<file path="src/rtl/rgmii_pkg.sv">
`default_nettype none
`timescale 1ns/1ps
// ============================================================================
//  Package     : rgmii_pkg
//  Description : Shared types and constants for the RGMII TX forwarded-clock
//                pattern generator and its slot lookup table.
//  Revision    : 1.0  initial release
// ============================================================================
package rgmii_pkg;

    // Encodings match the speed_i input so a latched speed reads back directly.
    typedef enum logic [1:0] {
        SPEED_10M   = 2'b00,
        SPEED_100M  = 2'b01,
        SPEED_1000M = 2'b10
    } speed_e;

    typedef enum logic [1:0] {
        IDLE  = 2'b00,
        RUN   = 2'b01,
        DRAIN = 2'b10
    } gen_state_e;

    localparam int PERIOD_SLOTS_10M  = 50;
    localparam int PERIOD_SLOTS_100M = 5;

    // The reserved code 11 runs at gigabit rate.
    function automatic speed_e latch_speed(input logic [1:0] raw);
        speed_e v;
        case (raw)
            2'b00:   v = SPEED_10M;
            2'b01:   v = SPEED_100M;
            default: v = SPEED_1000M;
        endcase
        return v;
    endfunction

endpackage
`default_nettype wire

</file>
<file path="src/rtl/rgmii_clk_slot_lut.sv">
`default_nettype none
`timescale 1ns/1ps
// ============================================================================
//  Module      : rgmii_clk_slot_lut
//  Description : Combinational map from (speed, slot index) to the 2-bit
//                forwarded-clock pattern of that slot, plus a flag marking the
//                last slot of the clock period. Bit 0 leaves the pins first.
//  Revision    : 1.0  initial release
// ============================================================================
module rgmii_clk_slot_lut
    import rgmii_pkg::*;
#(
    parameter int SLOT_CNT_W = 6,
    parameter int HALF_10M   = PERIOD_SLOTS_10M / 2,
    parameter int HALF_100M  = PERIOD_SLOTS_100M
) (
    input  speed_e                  i_speed,
    input  logic [SLOT_CNT_W-1:0]   i_slot_cnt,
    output logic [1:0]              o_pattern,
    output logic                    o_last_slot
);

    localparam logic [SLOT_CNT_W-1:0] c_half_10m      = SLOT_CNT_W'(HALF_10M);
    localparam logic [SLOT_CNT_W-1:0] c_last_10m      = SLOT_CNT_W'(2 * HALF_10M - 1);
    localparam logic [SLOT_CNT_W-1:0] c_last_100m     = SLOT_CNT_W'(HALF_100M - 1);
    localparam logic [SLOT_CNT_W:0]   c_half_100m_bit = (SLOT_CNT_W + 1)'(HALF_100M);

    // At 100M the period is an odd number of bits per half, so the high/low
    // split falls inside a slot; decide each bit from its index in the period.
    logic [SLOT_CNT_W:0] w_bit_idx_first;
    logic [SLOT_CNT_W:0] w_bit_idx_second;

    assign w_bit_idx_first  = {i_slot_cnt, 1'b0};
    assign w_bit_idx_second = {i_slot_cnt, 1'b1};

    // Decode the slot pattern and end-of-period flag for the selected speed.
    always_comb begin
        o_pattern   = 2'b01;
        o_last_slot = 1'b1;
        case (i_speed)
            SPEED_10M: begin
                o_pattern   = (i_slot_cnt < c_half_10m) ? 2'b11 : 2'b00;
                o_last_slot = (i_slot_cnt == c_last_10m);
            end
            SPEED_100M: begin
                o_pattern   = {(w_bit_idx_second < c_half_100m_bit),
                               (w_bit_idx_first  < c_half_100m_bit)};
                o_last_slot = (i_slot_cnt == c_last_100m);
            end
            default: begin
                // Gigabit: one slot per period, high bit first.
                o_pattern   = 2'b01;
                o_last_slot = 1'b1;
            end
        endcase
    end

endmodule
`default_nettype wire

</file>
<file path="src/rtl/rgmii_tx_clk_pattern_gen.sv">
`default_nettype none
`timescale 1ns/1ps
// ============================================================================
//  Module      : rgmii_tx_clk_pattern_gen
//  Description : Generates the 2-bit-per-slot forwarded TX clock pattern for
//                the downstream ODDR-style downsampler. Speed and enable are
//                only sampled on period boundaries so the clock never glitches.
//  Revision    : 1.0  initial release
// ============================================================================
module rgmii_tx_clk_pattern_gen
    import rgmii_pkg::*;
#(
    parameter int SLOT_CNT_W = 6,
    parameter int HALF_10M   = 25,
    parameter int HALF_100M  = 5
) (
    input  logic        clk_i,
    input  logic        reset_i,
    input  logic        en_i,
    input  logic [1:0]  speed_i,
    input  logic        ready_i,
    output logic [1:0]  clk_setting_o,
    output logic        period_start_o,
    output logic [1:0]  speed_r_o,
    output logic        active_o
);

    gen_state_e              r_state;
    speed_e                  r_speed;
    logic [SLOT_CNT_W-1:0]   r_slot_cnt;
    logic                    r_last;        // current slot ends its period
    logic [1:0]              r_clk_setting;
    logic                    r_active;

    speed_e                  w_lut_speed;
    logic [SLOT_CNT_W-1:0]   w_lut_cnt;
    logic [1:0]              w_lut_pattern;
    logic                    w_lut_last;
    logic                    w_boundary;

    // The table is addressed with the slot that follows the current accept,
    // so the registered pattern is already valid when that slot is accepted.
    always_comb begin
        w_boundary  = (r_state == IDLE) || ((r_state == RUN) && r_last);
        w_lut_cnt   = '0;
        w_lut_speed = r_speed;
        if ((r_state == RUN) && !r_last) begin
            w_lut_cnt = r_slot_cnt + 1'b1;
        end
        if (w_boundary && en_i) begin
            w_lut_speed = latch_speed(speed_i);
        end
    end

    rgmii_clk_slot_lut #(
        .SLOT_CNT_W (SLOT_CNT_W),
        .HALF_10M   (HALF_10M),
        .HALF_100M  (HALF_100M)
    ) u_slot_lut (
        .i_speed     (w_lut_speed),
        .i_slot_cnt  (w_lut_cnt),
        .o_pattern   (w_lut_pattern),
        .o_last_slot (w_lut_last)
    );

    // Slot FSM: advances only when the downsampler accepts a slot.
    always_ff @(posedge clk_i or posedge reset_i) begin
        if (reset_i) begin
            r_state       <= IDLE;
            r_speed       <= SPEED_1000M;
            r_slot_cnt    <= '0;
            r_last        <= 1'b0;
            r_clk_setting <= 2'b00;
            r_active      <= 1'b0;
        end else if (ready_i) begin
            r_slot_cnt <= w_lut_cnt;
            r_speed    <= w_lut_speed;
            r_last     <= w_lut_last;
            case (r_state)
                IDLE: begin
                    if (en_i) begin
                        r_state       <= RUN;
                        r_clk_setting <= w_lut_pattern;
                        r_active      <= 1'b1;
                    end
                end
                RUN: begin
                    if (r_last && !en_i) begin
                        // Period finished with enable gone: one low slot tail.
                        r_state       <= DRAIN;
                        r_clk_setting <= 2'b00;
                    end else begin
                        r_clk_setting <= w_lut_pattern;
                    end
                end
                DRAIN: begin
                    // Always pass through IDLE, even if enable is back.
                    r_state       <= IDLE;
                    r_clk_setting <= 2'b00;
                    r_active      <= 1'b0;
                end
                default: begin
                    r_state       <= IDLE;
                    r_clk_setting <= 2'b00;
                    r_active      <= 1'b0;
                end
            endcase
        end
    end

    assign clk_setting_o  = r_clk_setting;
    assign speed_r_o      = r_speed;
    assign active_o       = r_active;
    assign period_start_o = ready_i && (r_state == RUN) && (r_slot_cnt == '0);

endmodule
`default_nettype wire

</file>
<file path="config.mk">
export PLATFORM = ihp-sg13g2
export DESIGN_NAME = rgmii_tx_clk_pattern_gen
export DESIGN_NICKNAME = d
export VERILOG_FILES = /design/src/rtl/rgmii_pkg.sv /design/src/rtl/rgmii_clk_slot_lut.sv /design/src/rtl/rgmii_tx_clk_pattern_gen.sv
export SDC_FILE = /design/constraint.sdc
export NUM_CORES = 1
export LEC_CHECK = 0
export BUFFER_PORTS_ARGS = -buffer_cell sg13g2_buf_4
export CAP_MARGIN = 20
export CORE_AREA = 18 18 81 84
export DETAILED_ROUTE_END_ITERATION = 12
export DIE_AREA = 0 0 99 102
export GPL_TIMING_DRIVEN = 0
export PLACE_DENSITY = 0.72
export SETUP_SLACK_MARGIN = 0.15
export SYNTH_ARGS = -nofsm -noshare
export SYNTH_HDL_FRONTEND = slang
export SYNTH_SLANG_ARGS = --single-unit
</file>
<file path="constraint.sdc">
create_clock -name clk_i -period 1.5 [get_ports clk_i]
set_clock_uncertainty 0.2 [all_clocks]
set_input_delay 0.15 -clock clk_i [delete_from_list [all_inputs] [get_ports clk_i]]
set_output_delay 0.15 -clock clk_i [all_outputs]
set_load 0.05 [all_outputs]
</file>
<file path="ihp-sg13g2_excerpts/config.mk">
# Excerpt of ihp-sg13g2/config.mk
# A value set with ?= is a default, which the design's own settings replace.
export DONT_USE_CELLS += \
sg13g2_lgcp_1 \
sg13g2_sighold \
sg13g2_slgcp_1 \
sg13g2_dfrbp_2
export MIN_ROUTING_LAYER    ?= Metal2
export MAX_ROUTING_LAYER    ?= Metal5
</file>
<file path="ihp-sg13g2_excerpts/tech.lef">
# Excerpt of ihp-sg13g2/lef/sg13g2_tech.lef
LAYER Metal2
  TYPE ROUTING ;
  DIRECTION VERTICAL ;
  PITCH 0.48 ;
  WIDTH 0.20 ;
END Metal2
LAYER Metal3
  TYPE ROUTING ;
  DIRECTION HORIZONTAL ;
  PITCH 0.42 ;
  WIDTH 0.20 ;
END Metal3
LAYER Metal4
  TYPE ROUTING ;
  DIRECTION VERTICAL ;
  PITCH 0.48 ;
  WIDTH 0.20 ;
END Metal4
LAYER Metal5
  TYPE ROUTING ;
  DIRECTION HORIZONTAL ;
  PITCH 0.42 ;
  WIDTH 0.20 ;
END Metal5
# Excerpt of ihp-sg13g2/lef/sg13g2_stdcell.lef
SITE CoreSite
  CLASS CORE ;
  SIZE 0.48 BY 3.78 ;
END CoreSite
</file>
<file path="ihp-sg13g2_excerpts/setRC.tcl">
# Excerpt of ihp-sg13g2/setRC.tcl
# kohm/um and pF/um, for estimates until the routed wires are extracted.
set_layer_rc -layer Metal2 -resistance 2.53519E-03 -capacitance 1.69121E-04
set_layer_rc -layer Metal3 -resistance 1.54329E-03 -capacitance 1.82832E-04
set_layer_rc -layer Metal4 -resistance 6.31424E-04 -capacitance 1.66454E-04
set_layer_rc -layer Metal5 -resistance 6.84051E-04 -capacitance 8.57431E-05
set_wire_rc -signal -resistance 2.07259E-03 -capacitance 1.73072E-04
set_wire_rc -clock -resistance 2.48603E-03 -capacitance 1.44812E-04
</file>
<file path="ihp-sg13g2_excerpts/cells.lib">
/* An excerpt, not the whole library; the values are those that the flow read. Cells: for some kinds
   of gate, the type with the most total area after synthesis of run 1. It also covers part of the
   worst setup path after synthesis of run 1. Some of that path's arcs have their delay table, with
   only the index points near the path's slews and loads. Further tables are examples, with their
   first few index points only. Everything else is left out. */
/* ihp-sg13g2/lib/sg13g2_stdcell_typ_1p20V_25C.lib */
library (sg13g2_stdcell_typ_1p20V_25C) {
  delay_model : table_lookup;
  capacitive_load_unit (1,pf);
  leakage_power_unit : "1pW";
  time_unit : "1ns";
  voltage_unit : "1V";
  nom_temperature : 25;
  nom_voltage : 1.2;
  operating_conditions (sg13g2_stdcell_typ_1p20V_25C) {
    process : 1;
    temperature : 25;
    voltage : 1.2;
  }
  power_lut_template (POWER_7x7ds1) {
    variable_1 : input_transition_time;
    variable_2 : total_output_net_capacitance;
  }
  lu_table_template (TIMING_DELAY_7x7ds1) {
    variable_1 : input_net_transition;
    variable_2 : total_output_net_capacitance;
  }
  power_lut_template (passive_POWER_7x1ds1) {
    variable_1 : input_transition_time;
  }
  cell (sg13g2_buf_8) {
    area : 23.5872;
    cell_leakage_power : 692.69;
    pin (X) {
      direction : "output";
      function : "A";
      timing () {
        related_pin : "A";
        timing_sense : positive_unate;
        timing_type : combinational;
        cell_fall (TIMING_DELAY_7x7ds1) {
          index_1 ("0.0186, 0.0966, 0.174");
          index_2 ("0.001, 0.1872");
          values ( \
            "0.0630408, 0.128584", \
            "0.100198, 0.166951", \
            "0.124937, 0.193854" \
          );
        }
      }
    }
    pin (A) {
      direction : "input";
      capacitance : 0.00856578;
      rise_capacitance : 0.00870885;
      fall_capacitance : 0.00842272;
    }
  }
  cell (sg13g2_dfrbpq_1) {
    area : 48.9888;
    cell_leakage_power : 510.516;
    pin (Q) {
      direction : "output";
      function : "IQ";
      timing () {
        related_pin : "CLK";
        timing_sense : non_unate;
        timing_type : rising_edge;
        cell_fall (TIMING_DELAY_7x7ds1) {
          index_1 ("0.0186, 0.0966");
          index_2 ("0.001, 0.0234, 0.039");
          values ( \
            "0.154285, 0.209118, 0.243731", \
            "0.191894, 0.246853, 0.281603" \
          );
        }
      }
    }
    pin (CLK) {
      direction : "input";
      capacitance : 0.00276968;
      rise_capacitance : 0.00296935;
      fall_capacitance : 0.00253673;
      internal_power () {
        rise_power (passive_POWER_7x1ds1) {
          index_1 ("0.0186, 0.0966");
          values ( \
            "0.0110468, 0.0106605" \
          );
        }
      }
    }
    pin (D) {
      direction : "input";
      capacitance : 0.00141962;
      rise_capacitance : 0.00140953;
      fall_capacitance : 0.00142972;
    }
    pin (RESET_B) {
      direction : "input";
      capacitance : 0.00508666;
      rise_capacitance : 0.00509659;
      fall_capacitance : 0.00507838;
    }
    ff (IQ,IQN) {
      clear : "RESET_B'";
      clocked_on : "CLK";
      next_state : "D";
    }
  }
  cell (sg13g2_mux2_1) {
    area : 18.144;
    cell_leakage_power : 246.339;
    pin (X) {
      direction : "output";
      function : "(!S*A0)+(S*A1)";
    }
    pin (A0) {
      direction : "input";
      capacitance : 0.00278055;
      rise_capacitance : 0.00282301;
      fall_capacitance : 0.00273808;
    }
    pin (A1) {
      direction : "input";
      capacitance : 0.00288461;
      rise_capacitance : 0.0029269;
      fall_capacitance : 0.00284232;
    }
    pin (S) {
      direction : "input";
      capacitance : 0.00505031;
      rise_capacitance : 0.00509659;
      fall_capacitance : 0.00500403;
    }
  }
  cell (sg13g2_nand2_1) {
    area : 7.2576;
    cell_leakage_power : 81.2456;
    pin (Y) {
      direction : "output";
      function : "!(A*B)";
      timing () {
        related_pin : "B";
        timing_sense : negative_unate;
        timing_type : combinational;
        cell_fall (TIMING_DELAY_7x7ds1) {
          index_1 ("0.0966, 0.174");
          index_2 ("0.001, 0.0234");
          values ( \
            "0.0596944, 0.16506", \
            "0.0739712, 0.196359" \
          );
        }
      }
    }
    pin (A) {
      direction : "input";
      capacitance : 0.00288593;
      rise_capacitance : 0.00292764;
      fall_capacitance : 0.00284422;
    }
    pin (B) {
      direction : "input";
      capacitance : 0.00297812;
      rise_capacitance : 0.00309603;
      fall_capacitance : 0.0028602;
    }
  }
  cell (sg13g2_nor4_1) {
    area : 10.8864;
    pin (Y) {
      direction : "output";
      function : "!(A+B+C+D)";
      timing () {
        related_pin : "D";
        timing_sense : negative_unate;
        timing_type : combinational;
        cell_rise (TIMING_DELAY_7x7ds1) {
          index_1 ("0.0186, 0.0966");
          index_2 ("0.0234, 0.039, 0.0648, 0.108");
          values ( \
            "0.340684, 0.524092, 0.827121, 1.33399", \
            "0.36616, 0.550425, 0.854404, 1.36177" \
          );
        }
      }
    }
    pin (A) {
      direction : "input";
      capacitance : 0.00298675;
      rise_capacitance : 0.0029524;
      fall_capacitance : 0.00302109;
    }
    pin (B) {
      direction : "input";
      capacitance : 0.003003;
      rise_capacitance : 0.00299387;
      fall_capacitance : 0.00301212;
    }
    pin (C) {
      direction : "input";
      capacitance : 0.00297233;
      rise_capacitance : 0.00298617;
      fall_capacitance : 0.00295848;
    }
    pin (D) {
      direction : "input";
      capacitance : 0.00283259;
      rise_capacitance : 0.00292446;
      fall_capacitance : 0.00274073;
    }
  }
  cell (sg13g2_o21ai_1) {
    area : 9.072;
    cell_leakage_power : 126.64;
    pin (Y) {
      direction : "output";
      function : "!((A1+A2)*B1)";
      internal_power () {
        related_pin : "B1";
        rise_power (POWER_7x7ds1) {
          index_1 ("0.0186, 0.0966");
          index_2 ("0.001, 0.0234");
          values ( \
            "0.00172614, 0.00224959", \
            "0.00156982, 0.00200902" \
          );
        }
      }
    }
    pin (A1) {
      direction : "input";
      capacitance : 0.00337155;
      rise_capacitance : 0.00346418;
      fall_capacitance : 0.00327892;
    }
    pin (A2) {
      direction : "input";
      capacitance : 0.0033406;
      rise_capacitance : 0.00352754;
      fall_capacitance : 0.00315366;
    }
    pin (B1) {
      direction : "input";
      capacitance : 0.00320963;
      rise_capacitance : 0.00329962;
      fall_capacitance : 0.00311964;
    }
  }
}
</file>
**The excerpt's cells in the synthesized netlist of run 1**

Instances and area:

| cell type | number | area of all instances (µm²) |
|---|---|---|
| dfrbpq_1 | 14 | 685.8 |
| o21ai_1 | 18 | 163.3 |
| nand2_1 | 15 | 108.9 |
| mux2_1 | 4 | 72.6 |
| buf_8 | 3 | 70.8 |
| nor4_1 | 4 | 43.5 |
| types not in the excerpt (20) | 61 | 582.3 |
| all cells | 119 | 1727.2 |

**Slew, load and delay along the worst setup path after synthesis of run 1**

No wires, ideal clock.

- Path kind: register to output
- Clock arrival at the launching flip-flop: 0.0000 ns

Arc by arc:

| cell type | arc | edges | input slew (ns) | output load (pF) | arc delay (ns) |
|---|---|---|---|---|---|
| dfrbpq_1 | CLK to Q | rise to fall | 0.0000 | 0.0084 | 0.1635 |
| buf_8 | A to X | fall to fall | 0.0358 | 0.0289 | 0.0811 |
| nor4_1 | C to Y | fall to rise | 0.0269 | 0.0031 | 0.1252 |
| nand2_1 | B to Y | rise to fall | 0.1172 | 0.0027 | 0.0720 |
| nor4_1 | D to Y | fall to rise | 0.0431 | 0.0500 | 0.6617 |

- Data arrival time: 1.1035 ns
- Required time: 1.1500 ns
- Slack: 0.0465 ns

==> results of run 1 <==
-- layout make-up --
class / count / share of cell area [%]
Clock buffer: 3 / 1.22
Timing Repair Buffer: 34 / 19.9
Multi-Input combinational cell: 88 / 41.1
Sequential cell: 14 / 30.9
Inverter: 11 / 2.68
Buffer: 6 / 4.22
-- metrics by stage --
step           hold slack (ns)  instance area (µm²)  util, %  setup TNS, ns  setup slack, ns
6_report                0.0325                 2240     55.7              0           0.0623
5_1_grt                 0.0302                 2240     55.7        -0.0328          -0.0203
4_1_cts                 0.0313                 2160     53.9              0           0.0905
3_5_place_dp            0.0907                 1950     48.6        -0.0674          -0.0674
3_3_place_gp            0.0857                 1900     47.3              0            0.114
2_1_floorplan           0.0314                 1740        -              0            0.231
-- routing by layer --
layer / vias up / part of all wire [%] / GRT usage [%] / wire (µm)
Metal3: 51 / 38 / 7.51 / 1470
Metal5: - / 0 / 0 / 0
Metal2: 462 / 55 / 15.1 / 2110
Metal4: 0 / 7.0 / 0.423 / 270
Metal1: 511 / - / - / -
-- flip-flops by register name, summed over array words and instances, names as in the netlist --
register       flops
speed_r_o          2
r_slot_cnt         6
r_last             1
clk_setting_o      2
active_o           1
r_state            2
-- timing repair --
item                       in CTS  in global routing
setup endpoints to repair       5                  5
hold endpoints to repair        1                  0
hold buffers                    1                  0
setup buffers                   9                  6
resized for setup              12                  6
pin swaps                       7                  4
-- final timing paths --
kind                          startpoint            end  slack [ns]  cells past startpoint
min in group asynchronous        reset_i         r_last        0.17                      3
max reg2reg                r_slot_cnt[1]  r_slot_cnt[5]        0.06                     10
min                           speed_i[1]   speed_r_o[0]        0.03                      3
max in group asynchronous        reset_i       active_o        0.82                      3
min reg2reg                     active_o       active_o        0.11                      2
max                        r_slot_cnt[1]  r_slot_cnt[5]        0.06                     10
-- logic make-up (layout without fill, tap and decap cells) --
family                    after synthesis  count (layout)  share of synthesized area [%]
xor gates and xnor gates                2               2                           1.68
and+or+nand+nor                        47              47                           24.9
muxes                                   4               4                           4.20
DFF                                    14              14                           39.7
AOI/OAI and AO/OA                      35              35                           20.6
buffers and inverters                  17              54                           8.93
-- power by group through the flow --
| stage | registers (W) | clock network (W) | logic [W] |
|---|---|---|---|
| final | 0.000726 | 0.000119 | 0.000678 |
| after global routing | 0.000739 | 0.000136 | 0.000731 |
| after CTS | 0.000725 | 0.000120 | 0.000639 |
| after detailed placement | 0.000736 | 0 | 0.000591 |
| after global placement | 0.000731 | 0 | 0.000576 |
| after floorplan | 0.000796 | 0 | 0.000339 |
-- placed cells by master, fill, tap and decap left out, types with 2 or more instances in the layout --
master,n
a21o_1,4
a21oi_1,6
a221oi_1,3
a22oi_1,4
and3_1,2
buf_1,17
buf_16,2
buf_2,8
buf_4,10
buf_8,5
dfrbpq_1,11
dfrbpq_2,3
inv_1,11
mux2_1,4
nand2_1,14
nand2b_1,3
nand3_1,7
nor2_1,2
nor2b_1,3
nor3_1,4
nor4_1,2
nor4_2,2
o21ai_1,18
xor2_1,2
-- worst max-delay path, cell delays in order, from the launching register on --
cell      delay, ns
dfrbpq_1       0.21
buf_8          0.08
buf_16         0.06
and4_1         0.14
buf_8          0.08
buf_1          0.07
buf_2          0.08
nand3_1        0.07
a21o_1         0.16
buf_1          0.08
o21ai_1        0.07
==> results.toml, run 1 <==
[power_and_ir_drop]
intPower_w = 0.000992
vdd_ir_drop_max_mv = 5.41
pwr-share-comb_pct = 44.5
power.density_mw_per_mm2 = 681
cellLeakagePower_nw = 128
clockPowerShare_pct = 7.8
power.switching_w = 0.000532
total_power_w = 0.00152
swShare_pct = 34.9
pwr-share-seq_pct = 47.7

[finish]
nFillCells = 226
drive_gt1_share_pct = 21.8
multi_input_area_um2 = 918
layout.nets = 164
fin_cells = 156
syn_to_final_growth_pct = 29.4
ff_latch_area_um2 = 691
n_antenna_cell = 0

[sta]
finalHoldViolCount = 0
rsz0062_at_grt = "true"
clock.fmax_mhz = 696
setup_viol = 0
post-route-period-util_pct = 95.8
min_period_ns = 1.44
slew_violations = 0
drv_fanout = 0
tightestPinTransition_ns = 0.258
relSlewSlack_pct = 89.7

[clock_tree]
cts_sinks = 14
cts.path.max_buffers = 2
cts_buffers = 3
clkTransAtPathRegs_ns = 0.09
cts-htree-levels = 1
insertion_delay_ns = 0.18
cts_root_buf = "buf_2"
cts_tree = "done"

[global_routing]
grt_max_degree = 9
grt_pass1_wl_mm = 6.25
track_usage_pct = 5.56
overflow = 0
grt_antenna_before_repair = 0
grt_pass1_vias = 1005

[worst_setup_path]
crit_type = "flop to flop"
crit_required_ns = 1.36
cp-start-kind = "flop"
critPathMaxFanout = 3
cp.arrival_ns = 1.30
crit_path_end_kind = "flop"

[floorplanning]
coreArea_mm2 = 0.00401
chipHeight_um = 102
well_tap_count = 0
dieWidth_um = 99
dieArea_mm2 = 0.0101
io_pins = 12
start_util_pct = 43.1
rows = 17

[detailed_routing]
wire_per_inst_um = 24.7
drt-total-wl_mm = 3.85
drtAntennaViolNets = 0
drcViolationCount = 0
firstDrtPassIters = 4
via_per_inst = 6.56
drtIter0Drc = 76
vias = 1024

[synth]
syn_area_mm2 = 0.00173
synth_most_common_cell = "o21ai_1"
yosys_warnings = 1
ys_top_cells_by_count = "18 x o21ai_1, 15 x nand2_1, 14 x dfrbpq_1"
synth_top_area_share_pct = 39.7
synth_nets = 125
ys_ff_latch = 14
yosys_most_used_dff = "dfrbpq_1"
yosys-top-cells-area = "dfrbpq_1 40%, o21ai_1 9.5%, nand2_1 6.3%, mux2_1 4.2%, buf_8 4.1%"
synth_area_per_cell_um2 = 14.5
yosys.area.top_type = "dfrbpq_1"
seq_area_frac_synth_pct = 39.7
postSynthCellCount = 119
synth_cell_types = 26

[placed_design]
dp_hpwl_mm = 2.58
port_buffers = 11
dp.cells = 137
globalplace.congestion = 0.471

[job]
cap_violations = 0

[outcome]
status = "finished, final reports clean"

[min_path]
hp-class = "input pin to flop"
Note: power is estimated with default switching activity, not from simulation.
==> inputs of run 2 (changes only) <==
Clock period 1.5 ns to 1.67 ns, I/O delays scaled along.
==> results.toml, run 2 (synthesized netlist as in run 1, its figures left out) <==
[placed_design]
placed_area_mm2 = 0.00194
port_buffers = 11
globalplace.congestion = 0.496
dp_hpwl_mm = 2.57

[clock_tree]
cts_buffers = 3
cts_tree = "done"
cts_root_buf = "buf_2"
clkTransAtPathRegs_ns = 0.09
cts-htree-levels = 1
cts.path.max_buffers = 2
cts_sinks = 14
insertion_delay_ns = 0.19
post-cts-setup-buffers = 0

[min_path]
hp-class = "input pin to flop"
min_to = "clk_setting_o[1]"
hold_depth = 4
hold_start = "en_i"

[worst_setup_path]
r2r_cells = 8
ff2ff_setup_slack_ns = 0.24
crit_type = "flop to primary output"
rr_startpoint = "r_slot_cnt[1]"
crit_slowest_cell = "dfrbpq_1"
cp-start-kind = "flop"
critPathMaxFanout = 8
crit_required_ns = 1.30
cp.arrival_ns = 1.10
r2r_end = "clk_setting_o[0]"
crit_path_end_kind = "primary output"
max_stage_delay_ns = 0.21
crit_chain = "buf_8 -> buf_4 -> nor4_2 -> nand2_1 -> nor4_2 -> buf_8"

[sta]
relSlewSlack_pct = 89.2
drv_fanout = 0
min_period_ns = 1.47
finalSetupTns_ns = 0
slew_violations = 0
rsz0062_at_grt = "true"
finalHoldViolCount = 0
tightestPinTransition_ns = 0.272
clock.fmax_mhz = 680
setup_viol = 0
post-route-period-util_pct = 88.1

[floorplanning]
start_util_pct = 43.1
dieWidth_um = 99
well_tap_count = 0
coreArea_mm2 = 0.00401
chipHeight_um = 102
rows = 17
dieArea_mm2 = 0.0101
io_pins = 12

[finish]
drive_gt1_share_pct = 17.7
syn_to_final_growth_pct = 18.0
final_common_cell = "o21ai_1"
layout.nets = 149
n_antenna_cell = 0
nFillCells = 245
layout_common_cells = "18 x o21ai_1, 15 x nand2_1, 13 x dfrbpq_1"
regMostFlops = "r_slot_cnt"
largest_reg_flops = 6
fin_area_mm2 = 0.00204

[detailed_routing]
metal2_length_mm = 1.88
via_per_inst = 6.53
wire_per_inst_um = 24.1
drtIter0Drc = 52
firstDrtPassIters = 4
dr_wl_metal3_mm = 1.40
drcViolationCount = 0
metal4_length_um = 122
drtAntennaViolNets = 0
drt-total-wl_mm = 3.40
vias = 921

[job]
cap_violations = 0

[global_routing]
overflow = 0
track_usage_pct = 5.21
grt_max_degree = 9
grt_pass1_wl_mm = 5.81
grt_antenna_before_repair = 0
grt_pass1_vias = 916

[power_and_ir_drop]
vdd_ir_drop_max_mv = 3.94
cellLeakagePower_nw = 134
power.density_mw_per_mm2 = 643

[outcome]
status = "finished, final reports clean"
[run 2: cell types whose count changed in the layout (fill, tap and decap cells not counted)]
cell / before / now
nand2b_1: 3 / 4
dfrbpq_2: 3 / 1
buf_16: 2 / 0
nand2_2: 1 / 0
buf_1: 17 / 7
buf_4: 10 / 11
nand2_1: 14 / 15
nand2b_2: 1 / 0
dfrbpq_1: 11 / 13
buf_2: 8 / 4
[run 2: layout make-up]
| cell class | count | area, µm² | share of cell area, % |
|---|---|---|---|
| plain buffers | 6 | 94.3 | 4.63 |
| clock buffers | 3 | 27.2 | 1.34 |
| inverters | 11 | 59.9 | 2.94 |
| repair buffers | 19 | 259 | 12.7 |
| multi-input cells | 88 | 909 | 44.6 |
| flip-flops and latches | 14 | 688 | 33.7 |
[run 2: routing by layer]
| metal | track usage [%] | vias up | share of wire [%] |
|---|---|---|---|
| Metal1 | - | 477 | - |
| Metal2 | 14.4 | 422 | 55 |
| Metal3 | 6.84 | 22 | 41 |
| Metal4 | 0.423 | 0 | 3.6 |
| Metal5 | 0 | - | 0 |
[run 2: worst max-delay path by stage]
| stage | startpoint | to | cells past startpoint | slack, ns |
|---|---|---|---|---|
| after CTS | r_slot_cnt[1] | clk_setting_o[0] | 8 | 0.13 |
| after global routing | r_slot_cnt[4] | period_start_o | 6 | 0.11 |
| after detailed placement | r_slot_cnt[1] | clk_setting_o[0] | 8 | 0.14 |
| after floorplan | r_slot_cnt[4] | period_start_o | 4 | 0.20 |
| final | r_slot_cnt[4] | period_start_o | 6 | 0.20 |
| after global placement | r_slot_cnt[2] | clk_setting_o[0] | 6 | 0.28 |
[run 2: per-stage QoR]
| step | hold slack [ns] | std cells | utilization (%) | setup slack (ns) | power, W |
|---|---|---|---|---|---|
| floorplan | 0.0484 | 119 | - | 0.200 | 0.00101 |
| global placement | 0.0856 | 130 | 47.1 | 0.285 | 0.00117 |
| detailed placement | 0.0915 | 137 | 48.3 | 0.142 | 0.00118 |
| CTS | 0.0457 | 141 | 49.7 | 0.130 | 0.00129 |
| global route | 0.0317 | 141 | 50.8 | 0.114 | 0.00139 |
| finish | 0.0595 | 141 | 50.8 | 0.198 | 0.00131 |
[run 2: worst max-delay path, delay by kind of cell, from the launching register on]
| kind | cells | cell delay (ns) |
|---|---|---|
| buf+inv | 3 | 0.31 |
| simple gates | 3 | 0.40 |
| flops | 1 | 0.21 |
[run 2: timing repair]
item | CTS | global route
resized for setup | 2 | 7
pin swaps | 0 | 6
endpoints found under the hold margin | 1 | 0
hold buffers | 1 | 0
endpoints found under the setup margin | 2 | 3
[run 2: where the power goes]
group          switching (W)  internal (W)
logic               0.000322      0.000232
clock network      0.0000711     0.0000364
registers          0.0000615      0.000587
==> inputs of run 3 (changes only) <==
Settings changed: CELL_PAD_IN_SITES_DETAIL_PLACEMENT from default to 1, CELL_PAD_IN_SITES_GLOBAL_PLACEMENT from default to 1, PLACE_DENSITY 0.72 to 0.86, REMOVE_ABC_BUFFERS from default to 1.
==> results.toml, run 3 (synthesized netlist as in run 1, its figures left out) <==
[worst_setup_path]
rr_startpoint = "r_slot_cnt[0]"
crit_path_end_kind = "flop"
crit_slowest_cell = "dlygate4sd3_1"
critPathLaunch = "speed_i[1]"
critPathMaxFanout = 4
cp.arrival_ns = 1.28
crit_required_ns = 1.52
crit_type = "input pin to flop"
critical_path.most_common_cell = "a221oi_1"
max_stage_delay_ns = 0.36
crit_chain = "dlygate4sd3_1 -> buf_4 -> nor2b_1 -> nand3_1 -> a221oi_1 -> o21ai_1 -> a221oi_1"
cp-start-kind = "input pin"

[sta]
finalHoldViolCount = 0
finalSetupTns_ns = 0
rsz0062_at_grt = "false"
slew_violations = 0
fin_ws_ns = 0.235
min_period_ns = 1.44
setup_viol = 0
tightestPinTransition_ns = 0.253
post-route-period-util_pct = 85.9
drv_fanout = 0
relSlewSlack_pct = 89.9
clock.fmax_mhz = 697

[detailed_routing]
vias = 901
wire_per_inst_um = 26.9
dr.max_layer_used = "Metal4"
metal4_length_um = 100
drtIter0Drc = 64
via_per_inst = 6.44
dr_wl_metal3_mm = 1.44
drtAntennaViolNets = 0
drcViolationCount = 0
firstDrtPassIters = 4
drt-total-wl_mm = 3.77
metal2_length_mm = 2.23

[floorplanning]
dieArea_mm2 = 0.0101
coreArea_mm2 = 0.00401
dieWidth_um = 99
well_tap_count = 0
rows = 17
chipHeight_um = 102
io_pins = 12
start_util_pct = 43.1

[min_path]
hp-class = "input pin to flop"
hold_start = "ready_i"

[global_routing]
overflow = 0
grt_pass1_wl_mm = 6.10
grt_antenna_before_repair = 0
grt_max_degree = 9
track_usage_pct = 5.63
grt_pass1_vias = 962

[clock_tree]
clkTransAtPathRegs_ns = 0.09
cts_sinks = 14
cts_root_buf = "buf_2"
cts.path.max_buffers = 2
cts_tree = "done"
cts_buffers = 3
cts-htree-levels = 1
insertion_delay_ns = 0.18

[finish]
nFillCells = 290
fin_area_mm2 = 0.00202
drive_gt1_share_pct = 19.3
regMostFlops = "r_slot_cnt"
multi_input_area_um2 = 914
ff_latch_area_um2 = 688
layout.nets = 148
largest_reg_flops = 6
n_antenna_cell = 0
final_common_cell = "o21ai_1"
layout_common_cells = "18 x o21ai_1, 15 x nand2_1, 13 x dfrbpq_1"
syn_to_final_growth_pct = 16.7

[placed_design]
dp_hpwl_mm = 2.76
port_buffers = 11
globalplace.congestion = 0.439
dp_slack_ns = -0.0809
placed_area_mm2 = 0.00187

[job]
cap_violations = 0

[outcome]
status = "finished, final reports clean"

[power_and_ir_drop]
cellLeakagePower_nw = 120
vdd_ir_drop_max_mv = 6.54
power.density_mw_per_mm2 = 648
run 3: cell count changes in the layout (fill, tap and decap cells not counted):
cell           change
and4_1             -1
and4_2             +1
buf_1              -2
buf_2              +2
buf_8              -2
dlygate4sd3_1      +1
nor2_1             -1
nor2_2             +1
run 3: layout make-up:
type,count,area share [%]
multi-input cells,88,45.4
flip-flops and latches,14,34.1
repair buffers,24,16.2
clock buffers,3,1.35
inverters,11,2.97
run 3: worst paths after layout:
kind / to / slack [ns] / depth (start not counted)
max in group asynchronous: speed_r_o[0] / 0.72 / 4
max: clk_setting_o[0] / 0.23 / 7
min: r_slot_cnt[4] / 0.003 / 3
min in group asynchronous: r_slot_cnt[4] / 0.22 / 3
min reg2reg: active_o / 0.11 / 2
max reg2reg: clk_setting_o[0] / 0.26 / 7
run 3: per-stage QoR:
| step | utilization, % | power [W] | hold slack (ns) | cells |
|---|---|---|---|---|
| global route | 50.3 | 0.00138 | 0.00508 | 140 |
| detailed placement | 46.5 | 0.00118 | 0.0926 | 134 |
| floorplan | - | 0.000997 | 0.0408 | 113 |
| finish | 50.3 | 0.00131 | 0.00292 | 140 |
| global placement | 44.7 | 0.00115 | 0.0852 | 124 |
| CTS | 48.3 | 0.00129 | 0.0325 | 138 |
run 3: critical path, delay by kind of cell:
kind / cells / cell delay (ns)
simple gates: 2 / 0.25
compound gates: 3 / 0.41
buf+inv: 2 / 0.45
run 3: repair_timing:
action | CTS | global route
gates resized for setup | 7 | 7
hold buffers | 1 | 1
hold endpoints to repair | 1 | 1
setup endpoints to repair | 2 | 2
setup buffers | 0 | 2
pin swaps | 0 | 2
run 3: report_power, final:
part	internal, W	switching [W]
Clock	0.0000365	0.0000730
Combinational	0.000222	0.000326
Sequential	0.000586	0.0000620
Total	0.000845	0.000462
run 3: metal layers:
| layer | GRT usage, % | up-vias |
|---|---|---|
| Metal5 | 0 | - |
| Metal4 | 0 | 0 |
| Metal3 | 7.51 | 15 |
| Metal2 | 15.9 | 412 |
| Metal1 | - | 474 |
